$ cat src/rtl/rti_event_dispatcher.sv
// Pops timestamped events from the RTI_Core FIFO and releases each as a 1-cycle strobe once current_time reaches its timestamp.
// Fires the cycle after current_time == ts; one event in flight, so no FIFO pop is requested outside IDLE.
`timescale 1ns/1ps
module rti_event_dispatcher #(
    parameter logic [63:0] LATE_TOLERANCE = 64'd0,
    parameter int unsigned COUNT_WIDTH    = 32
) (
    input  logic                   rd_clk,
    input  logic                   reset,
    input  logic                   flush,
    input  logic [63:0]            current_time,
    input  logic                   fifo_empty,
    output logic                   fifo_read,
    input  logic [127:0]           fifo_dout,
    output logic                   out_valid,
    output logic [63:0]            out_data,
    output logic                   late_error,
    output logic [127:0]           late_error_data,
    output logic                   busy,
    output logic [COUNT_WIDTH-1:0] event_count
);

    typedef enum logic [1:0] {
        S_IDLE = 2'd0,
        S_LOAD = 2'd1,
        S_WAIT = 2'd2
    } state_t;

    localparam logic [COUNT_WIDTH-1:0] CNT_ONE = {{(COUNT_WIDTH-1){1'b0}}, 1'b1};

    state_t                 r_state;
    logic [63:0]            r_ts_hold;
    logic [63:0]            r_data_hold;
    logic                   r_out_valid;
    logic [63:0]            r_out_data;
    logic                   r_late_error;
    logic [127:0]           r_late_error_data;
    logic [COUNT_WIDTH-1:0] r_event_count;

    logic                   w_pop;
    logic [63:0]            w_load_ts;
    logic [64:0]            w_deadline_sum;
    logic [63:0]            w_deadline;
    logic                   w_late;
    logic                   w_due;

    // Reset is folded in so a pop can never be requested while the FSM is being forced to IDLE.
    assign w_pop     = (r_state == S_IDLE) & ~fifo_empty & ~flush & ~reset;
    assign fifo_read = w_pop;

    // Deadline saturates at all-ones so timestamps near the top of the range are never misjudged late.
    assign w_load_ts      = fifo_dout[127:64];
    assign w_deadline_sum = {1'b0, w_load_ts} + {1'b0, LATE_TOLERANCE};
    assign w_deadline     = w_deadline_sum[64] ? {64{1'b1}} : w_deadline_sum[63:0];
    assign w_late         = current_time > w_deadline;
    assign w_due          = current_time >= r_ts_hold;

    always_ff @(posedge rd_clk or posedge reset) begin
        if (reset) begin
            r_state           <= S_IDLE;
            r_ts_hold         <= '0;
            r_data_hold       <= '0;
            r_out_valid       <= 1'b0;
            r_out_data        <= '0;
            r_late_error      <= 1'b0;
            r_late_error_data <= '0;
            r_event_count     <= '0;
        end else if (flush) begin
            r_state           <= S_IDLE;
            r_ts_hold         <= '0;
            r_data_hold       <= '0;
            r_out_valid       <= 1'b0;
            r_out_data        <= '0;
            r_late_error      <= 1'b0;
            r_late_error_data <= '0;
            r_event_count     <= '0;
        end else begin
            r_out_valid  <= 1'b0;
            r_late_error <= 1'b0;
            case (r_state)
                S_IDLE: begin
                    if (w_pop) begin
                        r_state <= S_LOAD;
                    end
                end
                S_LOAD: begin
                    r_ts_hold   <= w_load_ts;
                    r_data_hold <= fifo_dout[63:0];
                    if (w_late) begin
                        r_late_error      <= 1'b1;
                        r_late_error_data <= fifo_dout;
                        r_state           <= S_IDLE;
                    end else begin
                        r_state <= S_WAIT;
                    end
                end
                S_WAIT: begin
                    if (w_due) begin
                        r_out_valid   <= 1'b1;
                        r_out_data    <= r_data_hold;
                        r_event_count <= r_event_count + CNT_ONE;
                        r_state       <= S_IDLE;
                    end
                end
                default: begin
                    r_state <= S_IDLE;
                end
            endcase
        end
    end

    assign out_valid       = r_out_valid;
    assign out_data        = r_out_data;
    assign late_error      = r_late_error;
    assign late_error_data = r_late_error_data;
    assign busy            = (r_state != S_IDLE);
    assign event_count     = r_event_count;

endmodule
$ cat config.mk
export PLATFORM = asap7
export DESIGN_NAME = rti_event_dispatcher
export DESIGN_NICKNAME = d
export VERILOG_FILES = /design/src/rtl/rti_event_dispatcher.sv
export SDC_FILE = /design/constraint.sdc
export NUM_CORES = 1
export LEC_CHECK = 0
export BUFFER_PORTS_ARGS = -buffer_cell BUFx4_ASAP7_75t_R
export CAP_MARGIN = 20
export CORE_UTILIZATION = 56
export CORNER = BC
export CTS_CLUSTER_SIZE = 25
export DETAILED_ROUTE_END_ITERATION = 10
export PLACE_DENSITY = 0.87
export SLEW_MARGIN = 10
export SYNTH_ARGS = -nofsm -noshare
export SYNTH_HDL_FRONTEND = slang
export SYNTH_SLANG_ARGS = --single-unit
export TNS_END_PERCENT = 30
$ cat constraint.sdc
# times in ps, capacitances in fF
create_clock -name rd_clk -period 3140 [get_ports rd_clk]
set_input_delay 314 -clock rd_clk [delete_from_list [all_inputs] [get_ports rd_clk]]
set_output_delay 314 -clock rd_clk [all_outputs]
set_load 3 [all_outputs]
; Word level (Yosys, flattened, before mapping)
; Cells that the tools add are included.
; W data, S select, Z words.
[totals]
rom_bits = 0
elab_cells = 54
n_memories = 0
out_inout_bits = 228
latch_bits = 0
ramBits = 0
ff_bits = 356
[classes]
shifts = 0
n_mux = 24
div_mod_pow = 0
add_sub_neg = 1
n_eq_ne = 4
mul = 0
order_cmp = 2
n_reduce_logical = 9
bitwise_logic = 6
[op_table]
columns = op, count
row1 = $mux W64, 7
row2 = $mux W128, 3
row3 = $mux W32, 3
row4 = $ge A64 B64 Y1, 1
row5 = $gt A64 B64 Y1, 1
row6 = $add A32 B1 Y32 const B, 1
row7 = $reduce_bool A2 Y1, 5
row8 = $mux W2, 4
row9 = $mux W1, 6
row10 = $ne A3 B3 Y1 const B, 2
row11 = $pmux W2 S3, 1
row12 = $reduce_and A2 Y1, 3
row13 = $and A1 B1 Y1, 3
row14 = $not A1 Y1, 3
row15 = $eq A2 B1 Y1 const B, 1
row16 = $eq A2 B2 Y1 const B, 1
row17 = $logic_not A2 Y1, 1

; Depth between registers and ports, before layout
; Gate-level depths: netlist of the first run.
[logic_depth]
depth_word = 7
depth_mapped = 12
mapped_depth_nobuf = 9

; Worst setup path after synthesis of the first run
; OpenSTA, ideal clock, no wires.
[synth_path]
path_kind = input-to-output
from = in reset
to = out fifo_read
slack_ps = 1657.2
required_time_ps = 2826.0
path_buffers = 0
arrival_time_ps = 1168.8
cell_stages = 2
cell_sequence = INVx1 > AND5x1
[synth_between]
elab_chain_len = 2
[synth_rtl]
columns = item, line_no
row1 = start: declaration, 9  ; input logic reset,
row2 = $not A1 Y1, 48  ; assign w_pop = (r_state == S_IDLE) & ~fifo_empty & ~flush & ~reset;
row3 = $and A1 B1 Y1, 48
row4 = end: declaration, 13  ; output logic fifo_read,
; Every way passes these cells.

; Worst setup path in the final report of the first run
[layout_path]
from = in flush
to = out fifo_read
[layout_between]
elab_chain_len = 3
[layout_rtl]
columns = item, line_no
row1 = start: declaration, 10  ; input logic flush,
row2 = $not A1 Y1, 48
row3 = $and A1 B1 Y1 (2 in a row), 48
; Every way passes these cells.

==> results summary, run 1 <==
The number of design-rule violations left by the first detailed-router iteration is 689. The post-CTS resize count came out at 0. The clock-pin slew of the registers on the worst-case setup and hold paths came out at approximately 14 ps.

The largest vdd supply drop is between 0.0004 and 0.0005 V. The data arrival time at the worst-slack endpoint came out at 548 ps. The die covers 613 sq um. The clock latency reported for the late side of the worst-skew pair came out at 68 ps.

The total length of routed wires is about 7.1 mm. The fraction of the yosys area taken by sequential cells is 0.465. For the worst flop-to-flop path, the logic depth is 10.

The total vias in the final route came out at 22,471. Once detailed placement completed, the half-perimeter wirelength came to between 5 and 6 mm. The via count of the first global-routing pass is between 20,000 and 25,000. The fraction of registers with async set/reset is 1.00. The period utilization is 0.275. The number of I/O pins is 424. The height of the die came out at roughly 25 um.

The number of hold violations in the final report is 0. The final worst setup slack is roughly 2300 ps. The depth of the worst hold-timing path came out at 1. The floorplan row count came out at 84. The number of buffers created by CTS is 19. STA classifies the critical path endpoint as an output port. Once the clock tree was built, the setup fixing pass inserted 0 buffers. Once placement completed, the tool counted placed cells totaling approximately 2,900. The unique cell type count in the Yosys netlist is 37.

The post-route antenna net violation count came out at 0. The depth of the CTS H-tree is 1. Across all hold checks on the routed design, the worst slack comes to around 40 ps.

In this run the tool buffered the top-level ports with 423 buffer cells. The average via count per standard cell came out at between 7 and 8. The clock period minus final worst setup slack is roughly 860 ps. The last weighted congestion value of the routability-driven placer is 0.592. The M2 wire length is 2.23 mm. The maximum count of clock buffers along a single path came out at 3. The area of the mapped netlist is slightly below 300 sq um. After synthesis the netlist holds a flip-flop and latch count of between 300 and 400. The top fanout value on the critical path came out at 90.

The gate count of the mapped netlist came out at between 2,000 and 2,500. The total number of clock tree sinks came out at ~360. The worst max-slew margin expressed relative to the limit came out at 0.106. Setup repair after global routing left no endpoint under its margin. The count of non-filler cells in the finished layout is a little under 3,000. The worst register-to-register path begins at r_ts_hold[63]$_DFFE_PP0P_.

The leakage power is ~180 nW. The number of remaining DRC errors came out at 0. In the final design database the tool counted about 2,900 nets. The setup slack after placement came out at around 2300 ps. The maximum number of pins on one net before global-route repair came out at 200. The total inserted antenna cells came out at 0.

TritonCTS built the clock tree. The routed wirelength normalized by instance count is around 2.5 um. The number of max-cap violations came out at 0. The slew at the pin closest to its max-slew limit came out at roughly 290 ps.

In the final layout, the share of cells above drive strength 1 is 0.301. The area growth from synthesis to layout is 21.5%. After floorplanning, the core was sized to cover around 520 sq um. The CTS root buffer is BUFx8.

For this run, the number of Yosys warnings is 1. The worst min-delay path startpoint is out_data[54]$_DFFE_PP0P_. The required arrival time at the worst endpoint is 2826 ps. The critical path goes through BUFx5, INVx3, AND5x1, BUFx4. The worst hold path class is reg2reg. The effective utilization at floorplan came out at 0.563.

The startpoint class of the critical path is an input pin. Dividing total power by cell area gives a power density of between 800 and 900 mW/mm^2. For the final routed database, the setup TNS stands at 0 ps. The most used flip-flop cell after synthesis is DFFASRHQNx1. The first-pass GRT wire length came out at 11.1 mm.

The M4 wirelength from detailed routing is roughly 1.1 mm. The worst reg-to-reg setup slack is ~2700 ps. The post-route clock skew came out at between 7 and 8 ps. The delay of the slowest cell on the worst path is around 81 ps. Wire segments on M3 add up to 3.48 mm in the final route. In this run the horizontal extent of the chip is between 20 and 25 um. The global-route congestion overflow total is 0. The max-slew violation count came out at 0.

The hold buffer count at cts is 0. Setup violations remaining at the end of the flow were counted as 0. The mean instance size in the synthesized netlist is roughly 0.14 sq um. The worst register-to-register path ends at out_data[53]$_DFFE_PP0P_. The category of the most critical setup path is in2out. The total iterations of the first detailed-routing run came out at 5. The total track usage came out at 0.137. The destination of the worst hold path is out_data[54]$_DFFE_PP0P_. The flow ran to the end, and the final reports show no timing, DRC or antenna violations. On the critical path, the stage with the largest delay is an instance of INVx3. The highest achievable clock rate is 1160 MHz.
cells by family after synthesis:
family,share of synthesized area
compound gates,0.231
xor+xnor,0.0415
fa+ha+maj,0.00633
buf+inv,0.0840
flops,0.465
other cells,0.000151
simple gates,0.172
cell type report:
type | count | area [sq um]
clock buffer | 24 | 6.50
timing repair buffer | 440 | 45.7
clock inverter | 6 | 0.554
inverter | 307 | 13.5
tap | 168 | 4.90
multi-input combinational | 1235 | 131
tie | 356 | 15.6
sequential | 356 | 135
fill | 2415 | 163
worst max-delay path: cells and delay by family:
kind	cells	cell delay, ps
and+or+nand+nor	1	44
buffers and inverters	3	134
registers in the layout (all words and copies together) (netlist names):
name / cells
r_data_hold: 64
late_error: 1
r_ts_hold: 64
out_valid: 1
late_error_data: 128
r_state: 2
out_data: 64
event_count: 32
synthesized netlist by cell type, drive strengths merged (3+ instances only):
master	n	area, sq um
OAI22	3	0.437
AO31	5	1.17
OA22	4	0.583
AOI211	5	0.875
NAND2	145	12.7
OAI21	21	2.45
XNOR2	40	6.42
DFFASRHQN	356	135
OR5	4	0.467
AND3	16	1.40
AO22	32	4.20
OA211	181	21.1
MAJ	14	1.84
AO221	13	1.90
BUF	150	10.9
AND5	10	1.17
AOI21	76	8.86
OA21	14	1.43
INV	307	13.4
AOI22	15	2.19
AND4	142	14.5
OR3	14	1.22
OR4	13	1.33
NOR2	145	12.7
OR2	17	1.49
XOR2	35	5.61
AO21	230	20.1
AND2	31	2.71
power breakdown:
group	internal, mW	switching, mW	total (mW)
registers	0.106	0.00511	0.111
clock network	0.0595	0.0597	0.119
logic	0.0340	0.0388	0.0729
stage by stage:
stage                     instance area, sq um  power (mW)  utilization
after global placement                     345       0.184        0.668
after CTS                                  352       0.303        0.682
after global routing                       353       0.311        0.684
after floorplan                            306       0.165            -
final                                      353       0.303        0.684
after detailed placement                   345       0.185        0.668
layer usage:
layer / vias up / GRT usage / share of wire
M7: - / 0 / 0
M6: 0 / 0 / 0
M5: 0 / 0.0393 / 0.047
M4: 277 / 0.0422 / 0.15
M3: 2001 / 0.274 / 0.49
M2: 12230 / 0.320 / 0.31
M1: 7963 / - / -
worst max-delay path by stage:
stage	depth (start not counted)	slack (ps)	from	end
2_1_floorplan	2	1657	reset	fifo_read
3_3_place_gp	4	2304	flush	fifo_read
3_5_place_dp	4	2305	flush	fifo_read
4_1_cts	4	2302	flush	fifo_read
5_1_grt	4	2287	flush	fifo_read
6_report	4	2278	flush	fifo_read
cell usage in the layout (no fill, tap or decap), types with 13 or more instances in the layout:
cell type / n
OAI21x1: 21
OA211x2: 181
NOR2x1: 145
OA21x2: 14
AND2x2: 31
BUFx16f: 19
XOR2x2: 35
OR2x2: 17
XNOR2x2: 40
BUFx4: 422
OR3x1: 14
TIEHIx1: 356
AND4x1: 142
AO221x1: 13
INVx1: 305
AOI22x1: 15
AND3x1: 16
MAJx2: 14
AO22x1: 32
NAND2x1: 143
AOI21x1: 76
AO21x1: 230
DFFASRHQNx1: 356
OR4x1: 13
Note: power is estimated with default switching activity, not from simulation.
==> run 2, diff against run 1 <==
ABC_AREA = 1   (was default)
clock period = 800 ps   (was 3140 ps; I/O delays follow)
==> run 2 against run 1 <==
  * Critical path type is now reg2reg
  * Die area up 9.8%
  * Sequential cell count stayed put
  * Total power rose to 4.0 times the previous value
  * Synthesized area grew 11%
  * Largest cell class is now multi-input combinational cells
  * Highest routed layer unchanged
  * Hold slack worse by 22 ps
  * First-iteration DRC count down 35%
  * Synthesized cell count increased by 13%
==> results summary, run 2 <==
The number of max-cap violations came out at 0. The period utilization is 0.609. The clock period minus final worst setup slack came out at between 400 and 500 ps.

Summed over all instances, the cell type with the most area after synthesis is DFFASRHQNx1. Post-CTS repair changed the size of 0 cells. The power per unit of standard cell area came out at around 3100 mW/mm^2. The fraction of the yosys area taken by sequential cells came out at 0.420.

Detailed placement finished with a half-perimeter wire length of roughly 5.5 mm. The worst hold path belongs to the class in2async. The critical path is of the reg2reg type. The number of buffers created by CTS came out at 19. The setup total negative slack came out at 0 ps. The routed wirelength normalized by instance count is between 2 and 2.5 um.

The count of warnings emitted by yosys is 1. The total vias in the final route is between 20,000 and 25,000. Entering global routing, the biggest net connects 129 pins. The final standard cell utilization of the core came out at 0.673. The slew at the pin closest to its max-slew limit is between 200 and 300 ps. For this configuration, the core starts out at a cell density of 0.566.

Leaving out fill and tap cells, the most frequent cell in the layout is INVx1. The via count of the first global-routing pass came out at approximately 21,000. The number of I/O pins came out at ~420. The count of non-filler cells in the finished layout came out at roughly 3,200. The placeable core area is 567 sq um. Summed over all layers, the routed wires come to 7.26 mm. The die area came out at 673 sq um.

The most used flip-flop cell after synthesis is DFFASRHQNx1. Yosys instantiated no cell more often than INVx1. The average via count per standard cell came out at a little under 7. Sorting the synthesized cells by how often they occur yields INVx1 (493), DFFASRHQNx1 (356), OAI21x1 (291).

Power comes to 1.20 mW. The initialized floorplan defines between 80 and 90 standard-cell rows. The count of port buffers added during placement is around 420. The CTS root buffer is BUFx8.

The mapped netlist covers between 300 and 400 sq um. In this run the top signal layer used is M5. Yosys attributes the largest share of cell area to DFFASRHQNx1 (42%), OAI21x1 (11%), NAND2x1 (6.8%), INVx1 (6.7%), NAND2x2 (4.9%). The largest vdd supply drop is between 0.0015 and 0.002 V.

The hold buffer count at cts is 0. The share of the synthesized area in the top cell type is 0.420. The first-pass GRT wire length came out at 11.3 mm. The worst max-slew margin expressed relative to the limit came out at 0.0879. The register bit total from synthesis came out at 356. The top cell types in the final layout, fill and taps aside, are INVx1 (491), BUFx4 (423), DFFASRHQNx1 (356), TIEHIx1 (356), OAI21x1 (291). The fraction of registers with async set/reset is 1.00. For this run, the top clock speed supported by timing is 2050 MHz.

The worst setup path is launched from a flip-flop. The longest clock path from root to sink contains 3 buffers. The last weighted congestion value of the routability-driven placer is 0.591. Across every metal layer, demand over resource in global routing totals 0.128. The height of the die came out at about 26 um.

STA classifies the critical path endpoint as a flip-flop. The number of setup violations in the final report is 0. The number of different library cells used by synthesis comes to 36. The M2 wire length is about 2.3 mm. The global-route congestion overflow total is 0. The CTS tree is done. At the end of the flow, the number of nets in the layout was about 3,200. The total inserted antenna cells is 0. The max-slew violation count is 0. The wire length on M3 is approximately 3.7 mm. Setup repair after global routing left no endpoint under its margin.

The M4 wirelength from detailed routing came out at 1.04 mm. In this run the remaining antenna-violating nets after routing total 0. The number of filler instances in the final layout came out at about 2,700. The number of remaining DRC errors came out at 0. The gate count of the mapped netlist is 2,322. The number of hold violations in the final report is 0. The clock arrives with around 9.3 ps of skew.

The x dimension of the die came out at around 26 um. The number of flip-flops in the largest register is 128. The clock-pin slew of the registers on the worst-case setup and hold paths is ~15 ps.

The clock reaches the later pin of the worst-skew pair after around 70 ps. The number of design-rule violations left by the first detailed-router iteration is approximately 450. The required arrival time at the worst endpoint came out at approximately 850 ps. Of all nets on the critical path, the largest fanout is 94. The data arrival time at the worst-slack endpoint came out at ~540 ps.

CTS built an H-tree with a depth of 1. Before antenna repair, the detailed router went through 4 iterations. The mean instance size in the synthesized netlist is 0.138 sq um. The total number of clock tree sinks came out at ~360.

Summed over all cells, the static leakage comes to just over 200 nW. After clock tree synthesis, the setup repair step added 0 buffers. The number of placed instances, taps included is 3,193. The ratio of cells with drive above 1 in the final layout came out at 0.264. The area growth from synthesis to layout came out at 18.9%. The run finished with clean final reports.
[run 2: cell count changes in the layout (fill, tap and decap cells not counted), sizes merged, moves of 20 or more]
| cell | before | now |
|---|---|---|
| AO21 | 230 | 122 |
| AND4 | 142 | 5 |
| NAND2 | 145 | 357 |
| NAND3 | 1 | 37 |
| AND3 | 16 | 133 |
| INV | 313 | 509 |
| XOR2 | 35 | 80 |
| OA211 | 181 | 0 |
| OAI21 | 21 | 291 |
| NOR2 | 145 | 125 |
[run 2: power breakdown]
part           switching, mW  total [mW]  internal [mW]  leakage, nW
clock network          0.237       0.467          0.231         6.81
registers             0.0130       0.414          0.401         35.8
logic                  0.197       0.318          0.120          164
total                  0.447        1.20          0.752          207
[run 2: through the flow]
step | setup WS [ps] | hold WS (ps) | instance area (sq um)
6_report | 313 | 17.3 | 382
5_1_grt | 305 | 12.7 | 382
4_1_cts | 357 | 24.4 | 382
3_5_place_dp | 319 | 38.0 | 374
3_3_place_gp | 323 | 37.9 | 374
2_1_floorplan | 175 | 36.8 | 337
[run 2: critical path, cell delays in order, from the launching register on]
cell and delay (ps):
DFFASRHQNx1 57, INVx1 22, NOR2x2 70, NOR2x2 112, AOI21x1 26, BUFx6f 39, OAI21x1 32
[run 2: layout make-up]
| cell class | count | area [sq um] | area share |
|---|---|---|---|
| multi-input cells | 1363 | 151 | 0.397 |
| flip-flops and latches | 356 | 135 | 0.353 |
| repair buffers | 441 | 45.4 | 0.119 |
| inverters | 502 | 22.2 | 0.0582 |
| tie cells | 356 | 15.6 | 0.0408 |
| clock buffers | 25 | 6.46 | 0.0169 |
| well taps | 176 | 5.13 | 0.0134 |
| clock inverters | 7 | 0.627 | 0.00164 |
[run 2: worst paths after layout]
path / startpoint / endpoint / slack [ps] / cells past startpoint
max: r_state[1]$_DFFE_PP0P_ / late_error_data[28]$_DFFE_PP0P_ / 313 / 6
min: reset / late_error_data[58]$_DFFE_PP0P_ / 17 / 2
max reg2reg: r_state[1]$_DFFE_PP0P_ / late_error_data[28]$_DFFE_PP0P_ / 313 / 6
min reg2reg: late_error_data[111]$_DFFE_PP0P_ / late_error_data[111]$_DFFE_PP0P_ / 38 / 1
max in group asynchronous: reset / late_error_data[102]$_DFFE_PP0P_ / 558 / 4
min in group rd_clk: fifo_dout[34] / r_data_hold[34]$_DFFE_PP0P_ / 29 / 2
[run 2: layer usage]
layer	vias up	global-route usage
M7	-	0
M6	0	0
M5	0	0.0260
M4	244	0.0464
M3	1662	0.271
M2	12280	0.283
M1	8183	-
[run 2: cells by family after synthesis]
logic type | Yosys count | synth area share
simple gates | 711 | 0.226
flops | 356 | 0.420
buf+inv | 602 | 0.108
compound gates | 503 | 0.173
other cells | 1 | 0.000136
xor+xnor | 126 | 0.0631
fa+ha+maj | 23 | 0.00940
